### config.mk
export PLATFORM = asap7
export DESIGN_NAME = clock_alarm_12h
export DESIGN_NICKNAME = d
export VERILOG_FILES = /design/src/rtl/clock_alarm_pkg.sv /design/src/rtl/alarm_tick_counter.sv /design/src/rtl/clock_alarm_12h.sv
export SDC_FILE = /design/constraint.sdc
export NUM_CORES = 1
export LEC_CHECK = 0
export BUFFER_PORTS_ARGS = -buffer_cell BUFx4_ASAP7_75t_R
export CORE_MARGIN = 1.5
export CORE_UTILIZATION = 39
export CORNER = TC
export CTS_CLUSTER_DIAMETER = 40
export CTS_CLUSTER_SIZE = 14
export DETAILED_ROUTE_END_ITERATION = 6
export GPL_TIMING_DRIVEN = 0
export PLACE_DENSITY = 0.66
export SKIP_CTS_REPAIR_TIMING = 1
export SLEW_MARGIN = 20
export SYNTH_ARGS = -nofsm -noshare
export SYNTH_HDL_FRONTEND = slang
export SYNTH_SLANG_ARGS = --single-unit
### constraint.sdc
# times in ps, capacitances in fF
create_clock -name clk -period 495 [get_ports clk]
set_clock_uncertainty 5 [all_clocks]
set_input_delay 49.5 -clock clk [delete_from_list [all_inputs] [get_ports clk]]
set_output_delay 49.5 -clock clk [all_outputs]
set_load 1 [all_outputs]
### src/rtl/clock_alarm_pkg.sv
// Shared types, reset constants and BCD range checks for the 12-hour alarm stage.
package clock_alarm_pkg;

  typedef enum logic [1:0] {
    IDLE    = 2'd0,
    RINGING = 2'd1,
    SNOOZE  = 2'd2
  } alarm_state_e;

  typedef logic [3:0] bcd_digit_t;

  localparam logic [7:0] ALARM_RST_HH = 8'h12;
  localparam logic [7:0] ALARM_RST_MM = 8'h00;
  localparam logic       ALARM_RST_PM = 1'b0;

  // Hours on a 12-hour face run 01..12; 00 is not a valid setting.
  function automatic logic bcd_hh_valid(input logic [7:0] v);
    bcd_digit_t tens;
    bcd_digit_t ones;
    tens = v[7:4];
    ones = v[3:0];
    return ((tens == 4'd0) && (ones >= 4'd1) && (ones <= 4'd9)) ||
           ((tens == 4'd1) && (ones <= 4'd2));
  endfunction

  function automatic logic bcd_mm_valid(input logic [7:0] v);
    bcd_digit_t tens;
    bcd_digit_t ones;
    tens = v[7:4];
    ones = v[3:0];
    return (tens <= 4'd5) && (ones <= 4'd9);
  endfunction

endpackage

### src/rtl/alarm_tick_counter.sv
// Ena-gated up-counter with synchronous clear; tc_hit flags the ena that completes TC ticks.
module alarm_tick_counter #(
  parameter int unsigned W  = 8,
  parameter int unsigned TC = 60
) (
  input  logic clk,
  input  logic rst_n,
  input  logic clr,
  input  logic ena,
  output logic tc_hit
);

  logic [W-1:0] cnt_q;
  logic [W-1:0] cnt_d;

  always_comb begin
    cnt_d = cnt_q;
    if (clr) begin
      cnt_d = '0;
    end else if (ena) begin
      cnt_d = cnt_q + W'(1);
    end
  end

  // Combinational so the owner can leave its state on the very tick that completes the count.
  assign tc_hit = ena && (cnt_q == W'(TC - 1));

  always_ff @(posedge clk or negedge rst_n) begin
    if (!rst_n) begin
      cnt_q <= '0;
    end else begin
      cnt_q <= cnt_d;
    end
  end

endmodule

### src/rtl/clock_alarm_12h.sv
// Alarm stage for the 12-hour BCD clock: match/trigger, ring timeout, stop and snooze.
// Snooze support is built only when CLOCK_ALARM_SNOOZE_EN is defined.
module clock_alarm_12h
  import clock_alarm_pkg::*;
#(
  parameter int unsigned RING_SECS  = 60,
  parameter int unsigned SNOOZE_MIN = 5,
  parameter int unsigned MAX_SNOOZE = 3
) (
  input  logic       clk,
  input  logic       reset_n,
  input  logic       ena,
  input  logic [7:0] hh,
  input  logic [7:0] mm,
  input  logic [7:0] ss,
  input  logic       pm,
  input  logic       set_alarm,
  input  logic [7:0] set_hh,
  input  logic [7:0] set_mm,
  input  logic       set_pm,
  input  logic       alarm_on,
  input  logic       stop,
  input  logic       snooze,
  output logic [7:0] al_hh,
  output logic [7:0] al_mm,
  output logic       al_pm,
  output logic       ring,
  output logic       snoozing,
  output logic       set_err,
  output logic [2:0] snooze_cnt
);

  localparam int unsigned SNOOZE_TICKS = SNOOZE_MIN * 60;

  alarm_state_e state_q, state_d;
  logic [7:0]   al_hh_q, al_hh_d;
  logic [7:0]   al_mm_q, al_mm_d;
  logic         al_pm_q, al_pm_d;
  logic         ring_q, ring_d;
  logic         set_err_q, set_err_d;
  logic         match_q, match;
  logic         set_ok, set_acc, trigger;
  logic         ring_hit, snz_hit, snooze_go;
  logic         scnt_clr, scnt_inc;

  assign set_ok  = bcd_hh_valid(set_hh) && bcd_mm_valid(set_mm);
  assign set_acc = set_alarm && set_ok;
  assign match   = alarm_on && (hh == al_hh_q) && (mm == al_mm_q) &&
                   (ss == 8'h00) && (pm == al_pm_q);
  // The live time sits on the alarm second for many clk cycles; only the rising edge counts.
  assign trigger = match && !match_q;

  alarm_tick_counter #(.W(8), .TC(RING_SECS)) u_ring_cnt (
    .clk    (clk),
    .rst_n  (reset_n),
    .clr    (state_q != RINGING),
    .ena    (ena && (state_q == RINGING)),
    .tc_hit (ring_hit)
  );

`ifdef CLOCK_ALARM_SNOOZE_EN
  logic [2:0] scnt_q, scnt_d;
  logic       snoozing_q, snoozing_d;

  alarm_tick_counter #(.W(11), .TC(SNOOZE_TICKS)) u_snooze_cnt (
    .clk    (clk),
    .rst_n  (reset_n),
    .clr    (state_q != SNOOZE),
    .ena    (ena && (state_q == SNOOZE)),
    .tc_hit (snz_hit)
  );

  assign snooze_go = snooze && (scnt_q < 3'(MAX_SNOOZE));

  always_comb begin
    scnt_d = scnt_q;
    if (scnt_clr) begin
      scnt_d = 3'd0;
    end else if (scnt_inc) begin
      scnt_d = scnt_q + 3'd1;
    end
    snoozing_d = (state_d == SNOOZE);
  end

  always_ff @(posedge clk or negedge reset_n) begin
    if (!reset_n) begin
      scnt_q     <= 3'd0;
      snoozing_q <= 1'b0;
    end else begin
      scnt_q     <= scnt_d;
      snoozing_q <= snoozing_d;
    end
  end

  assign snoozing   = snoozing_q;
  assign snooze_cnt = scnt_q;
`else
  logic unused_snooze_cfg;

  assign snz_hit           = 1'b0;
  assign snooze_go         = 1'b0;
  assign unused_snooze_cfg = snooze ^ scnt_clr ^ scnt_inc ^
                             (SNOOZE_TICKS == 0) ^ (MAX_SNOOZE == 0);
  assign snoozing          = 1'b0;
  assign snooze_cnt        = 3'd0;
`endif

  // Priority: accepted set > stop > snooze > timeout/trigger.
  always_comb begin
    state_d   = state_q;
    al_hh_d   = al_hh_q;
    al_mm_d   = al_mm_q;
    al_pm_d   = al_pm_q;
    set_err_d = set_alarm && !set_ok;
    scnt_clr  = 1'b0;
    scnt_inc  = 1'b0;
    if (set_acc) begin
      al_hh_d  = set_hh;
      al_mm_d  = set_mm;
      al_pm_d  = set_pm;
      state_d  = IDLE;
      scnt_clr = 1'b1;
    end else if (stop) begin
      state_d  = IDLE;
      scnt_clr = 1'b1;
    end else begin
      case (state_q)
        IDLE: begin
          if (trigger) state_d = RINGING;
        end
        RINGING: begin
          if (snooze_go) begin
            state_d  = SNOOZE;
            scnt_inc = 1'b1;
          end else if (ring_hit) begin
            state_d  = IDLE;
            scnt_clr = 1'b1;
          end
        end
        SNOOZE: begin
          if (snz_hit) begin
            if (alarm_on) begin
              state_d = RINGING;
            end else begin
              state_d  = IDLE;
              scnt_clr = 1'b1;
            end
          end
        end
        default: begin
          state_d  = IDLE;
          scnt_clr = 1'b1;
        end
      endcase
    end
    ring_d = (state_d == RINGING);
  end

  always_ff @(posedge clk or negedge reset_n) begin
    if (!reset_n) begin
      state_q   <= IDLE;
      al_hh_q   <= ALARM_RST_HH;
      al_mm_q   <= ALARM_RST_MM;
      al_pm_q   <= ALARM_RST_PM;
      ring_q    <= 1'b0;
      set_err_q <= 1'b0;
      match_q   <= 1'b0;
    end else begin
      state_q   <= state_d;
      al_hh_q   <= al_hh_d;
      al_mm_q   <= al_mm_d;
      al_pm_q   <= al_pm_d;
      ring_q    <= ring_d;
      set_err_q <= set_err_d;
      match_q   <= match;
    end
  end

  assign al_hh   = al_hh_q;
  assign al_mm   = al_mm_q;
  assign al_pm   = al_pm_q;
  assign ring    = ring_q;
  assign set_err = set_err_q;

endmodule

### asap7_excerpts/config.mk
# Some lines of asap7/config.mk
# A value set with ?= is a default, which the design's own settings replace.
export DONT_USE_CELLS          = *x1p*_ASAP7* *xp*_ASAP7*
export DONT_USE_CELLS          += SDF* ICG*
export IO_PLACER_H             ?= M4
export IO_PLACER_V             ?= M5
export MIN_ROUTING_LAYER       ?= M2
export MIN_CLK_ROUTING_LAYER   ?= M4
export MAX_ROUTING_LAYER       ?= M7
### asap7_excerpts/tech.lef
# Some lines of asap7/lef/asap7_tech_1x_201209.lef
LAYER M1
  TYPE ROUTING ;
  DIRECTION VERTICAL ;
  PITCH 0.036 ;
  WIDTH 0.018 ;
END M1
LAYER M2
  TYPE ROUTING ;
  DIRECTION HORIZONTAL ;
  WIDTH 0.018 ;
  PITCH 0.045 0.036 ;
END M2
LAYER M3
  TYPE ROUTING ;
  DIRECTION VERTICAL ;
  PITCH 0.036 ;
  WIDTH 0.018 ;
END M3
LAYER M4
  TYPE ROUTING ;
  DIRECTION HORIZONTAL ;
  PITCH 0.048 ;
  WIDTH 0.024 ;
END M4
LAYER M5
  TYPE ROUTING ;
  DIRECTION VERTICAL ;
  PITCH 0.048 ;
  WIDTH 0.024 ;
END M5
LAYER M6
  TYPE ROUTING ;
  DIRECTION HORIZONTAL ;
  PITCH 0.064 ;
  WIDTH 0.032 ;
END M6
LAYER M7
  TYPE ROUTING ;
  DIRECTION VERTICAL ;
  PITCH 0.064 ;
  WIDTH 0.032 ;
  TYPE ROUTING ;
  DIRECTION VERTICAL ;
END M7
# Some lines of asap7/lef/asap7sc7p5t_28_R_1x_220121a.lef
SITE asap7sc7p5t
  CLASS CORE ;
  SIZE 0.054 BY 0.270 ;
END asap7sc7p5t
### asap7_excerpts/setRC.tcl
# Some lines of asap7/setRC.tcl
# Resistance in kohm and capacitance in fF, per um of wire. Final timing uses extracted values instead.
set_layer_rc -layer M2 -resistance 4.62311E-02 -capacitance 1.84542E-01
set_layer_rc -layer M3 -resistance 3.63251E-02 -capacitance 1.53955E-01
set_layer_rc -layer M4 -resistance 2.03083E-02 -capacitance 1.89434E-01
set_layer_rc -layer M5 -resistance 1.93005E-02 -capacitance 1.71593E-01
set_layer_rc -layer M6 -resistance 1.18619E-02 -capacitance 1.76146E-01
set_layer_rc -layer M7 -resistance 1.25311E-02 -capacitance 1.47030E-01
set_wire_rc -signal -resistance 3.23151E-02 -capacitance 1.73323E-01
set_wire_rc -clock -resistance 5.13971E-02 -capacitance 1.44549E-01
### asap7_excerpts/cells.lib
/* An excerpt, not the whole library; the values are those that the flow read. Cells: for some kinds
   of gate, the type with the most instances after synthesis. It also covers part of the worst setup
   path after layout. Some of that path's arcs have their delay table, with only the index points
   near the path's slews and loads. Where several tables fit an arc's edges, the slowest sets its
   delay; tables that set no delay on this path are left out. Units and nominal conditions, the same
   in each file, are given once. Other cells, attributes and tables are omitted. */
/* asap7/lib/NLDM/asap7sc7p5t_AO_RVT_TT_nldm_211120.lib.gz */
library (asap7sc7p5t_AO_RVT_TT_nldm_211120) {
  delay_model : table_lookup;
  capacitive_load_unit (1,ff);
  leakage_power_unit : "1pW";
  time_unit : "1ps";
  voltage_unit : "1V";
  nom_temperature : 25;
  nom_voltage : 0.7;
  operating_conditions (PVT_0P7V_25C) {
    process : 1;
    temperature : 25;
    voltage : 0.7;
  }
  lu_table_template (delay_template_7x7_x1) {
    variable_1 : input_net_transition;
    variable_2 : total_output_net_capacitance;
  }
  cell (AOI221x1_ASAP7_75t_R) {
    area : 0.20412;
    pin (Y) {
      direction : output;
      function : "(!A1 * !B1 * !C) + (!A1 * !B2 * !C) + (!A2 * !B1 * !C) + (!A2 * !B2 * !C)";
      timing () {
        related_pin : "B2";
        timing_sense : negative_unate;
        timing_type : combinational;
        when : "(A1 * !A2 * B1 * !C)";
        cell_rise (delay_template_7x7_x1) {
          index_1 ("5, 10, 20");
          index_2 ("0.72, 1.44, 2.88");
          values ( \
            "13.506, 17.7106, 26.064", \
            "14.8802, 19.101, 27.4676", \
            "17.4617, 21.7238, 30.0734" \
          );
        }
      }
    }
    pin (A1) {
      direction : input;
      capacitance : 0.882277;
      rise_capacitance : 0.86557;
      fall_capacitance : 0.882277;
    }
    pin (A2) {
      direction : input;
      capacitance : 0.835462;
      rise_capacitance : 0.826787;
      fall_capacitance : 0.835462;
    }
    pin (B1) {
      direction : input;
      capacitance : 0.88196;
      rise_capacitance : 0.869518;
      fall_capacitance : 0.88196;
    }
    pin (B2) {
      direction : input;
      capacitance : 0.841105;
      rise_capacitance : 0.8349;
      fall_capacitance : 0.841105;
    }
    pin (C) {
      direction : input;
      capacitance : 0.869254;
      rise_capacitance : 0.869254;
      fall_capacitance : 0.868518;
    }
  }
}
/* asap7/lib/NLDM/asap7sc7p5t_INVBUF_RVT_TT_nldm_220122.lib.gz */
library (asap7sc7p5t_INVBUF_RVT_TT_nldm_211120) {
  cell (INVx1_ASAP7_75t_R) {
    area : 0.04374;
    leakage_power () {
      value : 51.1588;
    }
    pin (Y) {
      direction : output;
      function : "!A";
    }
    pin (A) {
      direction : input;
      capacitance : 0.619928;
      rise_capacitance : 0.619928;
      fall_capacitance : 0.619647;
    }
  }
}
/* asap7/lib/NLDM/asap7sc7p5t_OA_RVT_TT_nldm_211120.lib.gz */
library (asap7sc7p5t_OA_RVT_TT_nldm_211120) {
  cell (OA21x2_ASAP7_75t_R) {
    area : 0.10206;
    leakage_power () {
      value : 177.822;
    }
    pin (Y) {
      direction : output;
      function : "(A1 * B) + (A2 * B)";
    }
    pin (A1) {
      direction : input;
      capacitance : 0.554684;
      rise_capacitance : 0.547145;
      fall_capacitance : 0.554684;
    }
    pin (A2) {
      direction : input;
      capacitance : 0.584891;
      rise_capacitance : 0.583924;
      fall_capacitance : 0.584891;
    }
    pin (B) {
      direction : input;
      capacitance : 0.572654;
      rise_capacitance : 0.572654;
      fall_capacitance : 0.565111;
    }
  }
}
/* asap7/lib/NLDM/asap7sc7p5t_SEQ_RVT_TT_nldm_220123.lib */
library (asap7sc7p5t_SEQ_RVT_TT_nldm_220123) {
  lu_table_template (delay_template_7x7) {
    variable_1 : input_net_transition;
    variable_2 : total_output_net_capacitance;
  }
  cell (DFFASRHQNx1_ASAP7_75t_R) {
    area : 0.37908;
    leakage_power () {
      value : 288.555;
    }
    pin (QN) {
      direction : output;
      function : "IQN";
      timing () {
        related_pin : "CLK";
        timing_sense : non_unate;
        timing_type : rising_edge;
        cell_rise (delay_template_7x7) {
          index_1 ("10, 20, 40");
          index_2 ("2.88, 5.76, 11.52");
          values ( \
            "66.7304, 80.8384, 105.117", \
            "70.0939, 84.197, 108.496", \
            "75.668, 89.7751, 114.05" \
          );
        }
      }
    }
    pin (CLK) {
      direction : input;
      capacitance : 0.462899;
      rise_capacitance : 0.462899;
      fall_capacitance : 0.461096;
    }
    pin (D) {
      direction : input;
      capacitance : 0.561679;
      rise_capacitance : 0.561679;
      fall_capacitance : 0.558755;
    }
    pin (RESETN) {
      direction : input;
      capacitance : 0.73979;
      rise_capacitance : 0.73979;
      fall_capacitance : 0.737324;
    }
    pin (SETN) {
      direction : input;
      capacitance : 1.07945;
      rise_capacitance : 1.07724;
      fall_capacitance : 1.07945;
    }
    ff (IQN,IQNN) {
      clear : "!SETN";
      clocked_on : "CLK";
      next_state : "!D";
      preset : "!RESETN";
    }
  }
}
/* asap7/lib/NLDM/asap7sc7p5t_SIMPLE_RVT_TT_nldm_211120.lib.gz */
library (asap7sc7p5t_SIMPLE_RVT_TT_nldm_211120) {
  lu_table_template (delay_template_7x7_x1) {
    variable_1 : input_net_transition;
    variable_2 : total_output_net_capacitance;
  }
  cell (AND2x2_ASAP7_75t_R) {
    area : 0.08748;
    leakage_power () {
      value : 149.786;
    }
    pin (Y) {
      direction : output;
      function : "(A * B)";
    }
    pin (A) {
      direction : input;
      capacitance : 0.483326;
      rise_capacitance : 0.483326;
      fall_capacitance : 0.470103;
    }
    pin (B) {
      direction : input;
      capacitance : 0.526322;
      rise_capacitance : 0.526025;
      fall_capacitance : 0.526322;
    }
  }
  cell (NAND2x1_ASAP7_75t_R) {
    area : 0.08748;
    leakage_power () {
      value : 91.2355;
    }
    pin (Y) {
      direction : output;
      function : "(!A) + (!B)";
    }
    pin (A) {
      direction : input;
      capacitance : 0.990183;
      rise_capacitance : 0.990183;
      fall_capacitance : 0.953971;
    }
    pin (B) {
      direction : input;
      capacitance : 0.990331;
      rise_capacitance : 0.988843;
      fall_capacitance : 0.990331;
    }
  }
  cell (OR3x1_ASAP7_75t_R) {
    area : 0.08748;
    pin (Y) {
      direction : output;
      function : "(A) + (B) + (C)";
      timing () {
        related_pin : "A";
        timing_sense : positive_unate;
        timing_type : combinational;
        cell_fall (delay_template_7x7_x1) {
          index_1 ("20, 40");
          index_2 ("0.72, 1.44");
          values ( \
            "29.6559, 33.2429", \
            "35.1281, 38.7962" \
          );
        }
      }
    }
    pin (A) {
      direction : input;
      capacitance : 0.591509;
      rise_capacitance : 0.591509;
      fall_capacitance : 0.589412;
    }
    pin (B) {
      direction : input;
      capacitance : 0.553062;
      rise_capacitance : 0.541743;
      fall_capacitance : 0.553062;
    }
    pin (C) {
      direction : input;
      capacitance : 0.553348;
      rise_capacitance : 0.540973;
      fall_capacitance : 0.553348;
    }
  }
  cell (OR4x1_ASAP7_75t_R) {
    area : 0.10206;
    pin (Y) {
      direction : output;
      function : "(A) + (B) + (C) + (D)";
      timing () {
        related_pin : "D";
        timing_sense : positive_unate;
        timing_type : combinational;
        cell_fall (delay_template_7x7_x1) {
          index_1 ("5, 10, 20");
          index_2 ("0.72, 1.44, 2.88");
          values ( \
            "36.674, 40.7448, 47.3437", \
            "37.6846, 41.7428, 48.3407", \
            "39.549, 43.6281, 50.2253" \
          );
        }
      }
    }
    pin (A) {
      direction : input;
      capacitance : 0.596175;
      rise_capacitance : 0.596175;
      fall_capacitance : 0.592498;
    }
    pin (B) {
      direction : input;
      capacitance : 0.551855;
      rise_capacitance : 0.541074;
      fall_capacitance : 0.551855;
    }
    pin (C) {
      direction : input;
      capacitance : 0.547777;
      rise_capacitance : 0.537029;
      fall_capacitance : 0.547777;
    }
    pin (D) {
      direction : input;
      capacitance : 0.567232;
      rise_capacitance : 0.554792;
      fall_capacitance : 0.567232;
    }
  }
  cell (XNOR2x2_ASAP7_75t_R) {
    area : 0.16038;
    pin (Y) {
      direction : output;
      function : "(A * B) + (!A * !B)";
      timing () {
        related_pin : "A";
        timing_sense : negative_unate;
        timing_type : combinational;
        when : "!B";
        cell_fall (delay_template_7x7_x1) {
          index_1 ("20, 40, 80");
          index_2 ("1.44, 2.88, 5.76");
          values ( \
            "38.5392, 42.1549, 48.0828", \
            "43.2003, 46.8208, 52.7563", \
            "49.7252, 53.332, 59.2533" \
          );
        }
      }
    }
    pin (A) {
      direction : input;
      capacitance : 0.972655;
      rise_capacitance : 0.968393;
      fall_capacitance : 0.972655;
    }
    pin (B) {
      direction : input;
      capacitance : 0.940348;
      rise_capacitance : 0.940348;
      fall_capacitance : 0.83577;
    }
  }
}
### Yosys cells after proc, flatten, opt, wreduce, memory -nomap -nowiden

Index checks and enable logic that the tools add are counted.

* input bits: 49
* flip-flop bits (word level): 30

* mux-type cells: 7
* $add $sub $neg: 1
* reductions and logical operators: 21
* order comparisons: 5
* eq/ne operators: 9

Operator list (number)
* 8-bit == test: 2
* 8-bit 2-to-1 mux: 2
* 1-bit logical AND: 14
* 8-bit by 1-bit adder with 8-bit output (second input constant): 1
* 8-bit by 6-bit == test with 1-bit output (second input constant): 1
* 4-bit less-or-equal comparator (second input constant): 2
* 8-bit logical NOT: 1
* 2-bit 2-to-1 mux: 4
* 2-bit one-hot mux with 3 select lines: 1
* 2-bit by 1-bit == test with 1-bit output (second input constant): 2
* 4-bit by 1-bit == test with 1-bit output (second input constant): 1
* 4-bit by 1-bit greater-or-equal comparator with 1-bit output (second input constant): 1
* 4-bit by 2-bit less-or-equal comparator with 1-bit output (second input constant): 1
* 4-bit by 3-bit less-or-equal comparator with 1-bit output (second input constant): 1
* 4-bit logical NOT: 1
* 2-bit == test (second input constant): 1
* 1-bit logical NOT: 2
* 2-bit logical NOT: 1
* 2-bit by 1-bit != test with 1-bit output (second input constant): 1
* 2-bit nonzero test: 1
* 1-bit == test: 1
* 1-bit logical OR: 1

### Logic depth before layout (Yosys ltp)

* depth after elaboration: 11
* mapped depth: 6
* mapped depth without buffers: 5

### By module

A second synthesis with hierarchy kept.

* cells, all modules: 170
* area, all modules: 24.451 um^2

By module, submodules not included
* clock_alarm_12h: area each 18.342 um^2, cells an instance 130, instances 1
* alarm_tick_counter: area each 6.109 um^2, cells an instance 40, instances 1

### Worst setup path before layout

No wires, ideal clock.

* path kind: in2reg
* start: in set_mm[7]
* end: reg al_hh_q[3], in the netlist al_hh[3]
* arrival: 238.5 ps
* slack: 232.7 ps
* setup time: 18.8 ps
* stages: 6
* required time: 471.2 ps
* cell sequence: OR4x1 AO221x1 OR4x2 BUFx6f NAND2x1 OA21x2

* longest elaborated chain between the ends: 4

RTL lines
* start: declaration: line clock_alarm_12h.sv:19 `input logic [7:0] set_mm,`
* 4-bit by 3-bit less-or-equal comparator with 1-bit output: line clock_alarm_pkg.sv:31 `return (tens <= 4'd5) && (ones <= 4'd9);`
* 1-bit logical AND: line clock_alarm_pkg.sv:31
* 1-bit logical AND: line clock_alarm_12h.sv:46 `assign set_ok = bcd_hh_valid(set_hh) && bcd_mm_valid(set_mm);`
* 1-bit logical AND: line clock_alarm_12h.sv:47 `assign set_acc = set_alarm && set_ok;`
* end signal: assignment: line clock_alarm_12h.sv:170 `al_hh_q <= al_hh_d;`
* end: declaration: line clock_alarm_12h.sv:36 `logic [7:0] al_hh_q, al_hh_d;`

Every way passes these cells.
A chain may end at the register's enable or synchronous reset.

### Final worst setup path

* start: reg al_hh_q[1], in the netlist al_hh[1]
* end: reg state_q[0]

* longest elaborated chain between the ends: 10

RTL lines
* 8-bit == test: line clock_alarm_12h.sv:48 `assign match = alarm_on && (hh == al_hh_q) && (mm == al_mm_q) &&`
* 1-bit logical AND (3 in series): line clock_alarm_12h.sv:48
* 1-bit logical AND: line clock_alarm_12h.sv:49 `(ss == 8'h00) && (pm == al_pm_q);`
* 1-bit logical AND: line clock_alarm_12h.sv:51 `assign trigger = match && !match_q;`
* 2-bit 2-to-1 mux: line clock_alarm_12h.sv:129 `if (trigger) state_d = RINGING;`
* 2-bit one-hot mux with 3 select lines: line clock_alarm_12h.sv:127 `case (state_q)`
* 2-bit 2-to-1 mux: line clock_alarm_12h.sv:123 `end else if (stop) begin`
* 2-bit 2-to-1 mux: line clock_alarm_12h.sv:117 `if (set_acc) begin`
* end signal: assignment: line clock_alarm_12h.sv:169 `state_q <= state_d;`
* end: declaration: line clock_alarm_12h.sv:35 `alarm_state_e state_q, state_d;`

Every way passes these cells.

### The excerpt's cells in the synthesized netlist

Instances and area
* DFFASRHQNx1: number 29, total area 10.993 um^2
* INVx1: number 26, total area 1.137 um^2
* NAND2x1: number 19, total area 1.662 um^2
* OA21x2: number 16, total area 1.633 um^2
* AND2x2: number 11, total area 0.962 um^2
* XNOR2x2: number 9, total area 1.443 um^2
* OR4x1: number 9, total area 0.919 um^2
* OR3x1: number 4, total area 0.350 um^2
* AOI221x1: number 1, total area 0.204 um^2
* other types (20): number 46, total area 4.841 um^2
* total: number 170, total area 24.144 um^2

### Slew, load and delay along the final worst setup path

Loads are pin plus wire capacitance. Wire resistance can move a delay away from a plain table lookup.

* path kind: reg2reg
* launch clock arrival: 48.3 ps

Arc by arc
* DFFASRHQNx1: timing arc CLK->QN, edge in and out rise->rise, input wire delay 0.0 ps, slew at the input 25.6 ps, load capacitance 3.16 fF, cell delay 72.9 ps
* XNOR2x2: timing arc A->Y, edge in and out rise->fall, input wire delay 0.3 ps, slew at the input 42.3 ps, load capacitance 0.72 fF, cell delay 41.8 ps
* OR4x1: timing arc D->Y, edge in and out fall->fall, input wire delay 0.1 ps, slew at the input 9.7 ps, load capacitance 0.91 fF, cell delay 38.7 ps
* OR4x1: timing arc D->Y, edge in and out fall->fall, input wire delay 0.1 ps, slew at the input 15.3 ps, load capacitance 2.00 fF, cell delay 45.2 ps
* OR3x1: timing arc A->Y, edge in and out fall->fall, input wire delay 0.3 ps, slew at the input 23.6 ps, load capacitance 1.00 fF, cell delay 32.0 ps
* AOI221x1: timing arc B2->Y, edge in and out fall->rise, input wire delay 0.1 ps, slew at the input 13.9 ps, load capacitance 0.76 fF, cell delay 16.1 ps

* arrival: 295.8 ps
* required time: 521.3 ps
* slack: 225.5 ps

==> metrics.csv <==
metric,value,unit
outcome,completed,
H-tree level count,2,
initial DRC count,20,
setup TNS,0,ps
Initial Util,40.8,%
CORE AREA,59.2,um^2
Syn. warnings,1,
share of layout cells above drive strength 1,47.5,%
Least-Margin Pin Slew,71.9,ps
Design Power,0.139,mW
"Reg clk slew, reported paths",26,ps
Worst EP arrival,296,ps
required time worst endpoint,521,ps
gr usage total,5.75,%
largest net degree at the start of global routing,30,
Vias/cell,5.47,
Mapped Avg Cell Area,0.142,um^2
Die Span Y,10.9,um
"FF+latch count, synth",29,
detailed-route DRC error count,0,
"Worst Path Class, Setup",reg2reg,
FMAX,3710,MHz
CTS Root Cell,BUFx2,
Period minus WS final,270,ps
Power Density,4030,mW/mm^2
Critical Path Sink Type,register,
GR Layer Usage M3,9.95,%
M4 WL post-DR,60,um
clock sink total,29,
Pleak,28.9,nW
sequential-to-total area share from yosys stat,45.5,%
WL M3,237,um
row cnt,28,
overflow left after global routing,0,
Worst IR Drop VDD,1.02,mV
Slew Limit Fails,0,
PortBufs,66,
M2 Wirelength,201,um
GR Util M4,3.36,%
CTS tree,done,
final hold violation count,0,
Finished Core Util,58.3,%
Register Area,11.0,um^2
wire per inst,1.65,um
Top Usage Layer GRT,M2,
DP HPWL,450,um
CTS buffer count,5,
Max Fanout on Critical Path,3,
NumNets Final,324,
max_cap viols,0,
vias after detailed routing,1815,
Critical Path Source Type,register,
GP Congestion,0.523,
DIE WIDTH,10.9,um
DP Worst Slack,196,ps
final hold slack,17.9,ps
Filler cells,354,
RSZ-0062 raised after global routing,no,
area grow syn2layout,43.0,%
vias in the first global route,1764,
Routed WL,547,um
final setup fails,0,
Slew headroom,77.5,%
most frequent cells in the layout,"BUFx4, DFFASRHQNx1, TIEHIx1",
Mapped Cells,170,
"commonest non-fill, non-tap cell in the layout",BUFx4,
"Clk Latency, worst-skew pair",49,ps
IO Count,72,
period utilisation layout,54.4,%
Routed Antenna Nets,0,
n_diodes,0,
die area,118,um^2
PnR worst setup slack,225,ps
Multi-input gate area,11.3,um^2
M2 Use GR,11.5,%
"Cell Area, Synth",24.1,um^2
First-pass DRT Iterations,4,
Yosys cell types,29,
CTS max path bufs,2,
first-pass GRT wire length,858,um
Hold WC Path Type,in2async,
[worst paths after layout]
| kind | start | end | slack, ps | depth (start not counted) |
|---|---|---|---|---|
| setup reg to reg | al_hh[1] | state_q[0] | 225 | 5 |
| hold / removal | reset_n | set_err | 18 | 2 |
| setup / recovery | al_hh[1] | state_q[0] | 225 | 5 |
| max in group asynchronous | reset_n | al_hh[1] | 421 | 2 |
| hold reg to reg | u_ring_cnt.cnt_q[5] | u_ring_cnt.cnt_q[5] | 65 | 2 |
| min in group clk | set_alarm | set_err | 20 | 2 |
[cell type report]
cell class              count  area share [%]
multi-input cells         106            32.6
flip-flops and latches     29            31.8
repair buffers             67            19.7
well taps                  56            4.73
tie cells                  33            4.18
inverters                  26            3.29
plain buffers               7            1.94
clock buffers               8            1.69
[Yosys cell counts]
library cell | count | share of area (%)
AOI22x1 | 1 | 0.60
OR4x1 | 9 | 3.8
DFFASRHQNx1 | 29 | 46
NAND3x1 | 1 | 0.66
AOI221x1 | 1 | 0.85
AND3x1 | 7 | 2.5
AO21x1 | 2 | 0.72
AO221x1 | 2 | 1.2
INVx1 | 26 | 4.7
OR2x2 | 6 | 2.2
OR3x1 | 4 | 1.4
NAND2x1 | 19 | 6.9
MAJx2 | 1 | 0.54
OR4x2 | 1 | 0.48
OA211x2 | 1 | 0.48
AND2x2 | 11 | 4.0
XNOR2x2 | 9 | 6.0
BUFx6f | 2 | 1.2
NOR2x1 | 5 | 1.8
OAI21x1 | 3 | 1.4
TIELOx1 | 1 | 0.18
NOR3x1 | 1 | 0.66
AND4x1 | 1 | 0.42
TIEHIx1 | 1 | 0.18
XOR2x2 | 4 | 2.7
OR5x1 | 1 | 0.48
BUFx2 | 4 | 1.2
OA21x2 | 16 | 6.8
BUFx3 | 1 | 0.36
[report_power, final]
part           leakage [nW]  switching [mW]  internal, mW  total (mW)
clock                 0.546          0.0228        0.0161      0.0390
combinational          23.4          0.0142        0.0273      0.0415
sequential             4.92         0.00447        0.0541      0.0585
[cells by family after synthesis]
logic type                 share of synthesized area [%]
AOI/OAI and AO/OA                                   12.1
xor gates and xnor gates                            8.64
adders and majority gates                          0.543
buffers and inverters                               7.49
DFF                                                 45.5
other                                              0.362
and+or+nand+nor                                     25.4
[state kept, by name (all words and copies together), names as in the netlist]
| signal | count |
|---|---|
| al_pm | 1 |
| state_q | 2 |
| al_hh | 8 |
| u_ring_cnt.cnt_q | 8 |
| set_err | 1 |
| al_mm | 8 |
| match_q | 1 |
[worst max-delay path, stage by stage (launching register included)]
cell         delay (ps)
DFFASRHQNx1          73
XNOR2x2              42
OR4x1                39
OR4x1                45
OR3x1                32
AOI221x1             16
[per-layer routing]
layer	up-vias	share of wire, %
M7	-	0
M6	0	0
M5	0	8.6
M4	43	11
M3	113	43
M2	935	37
M1	724	-
[metrics by stage]
| stage | cell area (um^2) | std cells |
|---|---|---|
| 3_3_place_gp | 33.9 | 323 |
| 6_report | 34.5 | 332 |
| 3_5_place_dp | 33.9 | 323 |
| 2_1_floorplan | 25.5 | 201 |
| 4_1_cts | 34.5 | 331 |
| 5_1_grt | 34.5 | 332 |
No activity file was read; power rests on OpenSTA's default activity.
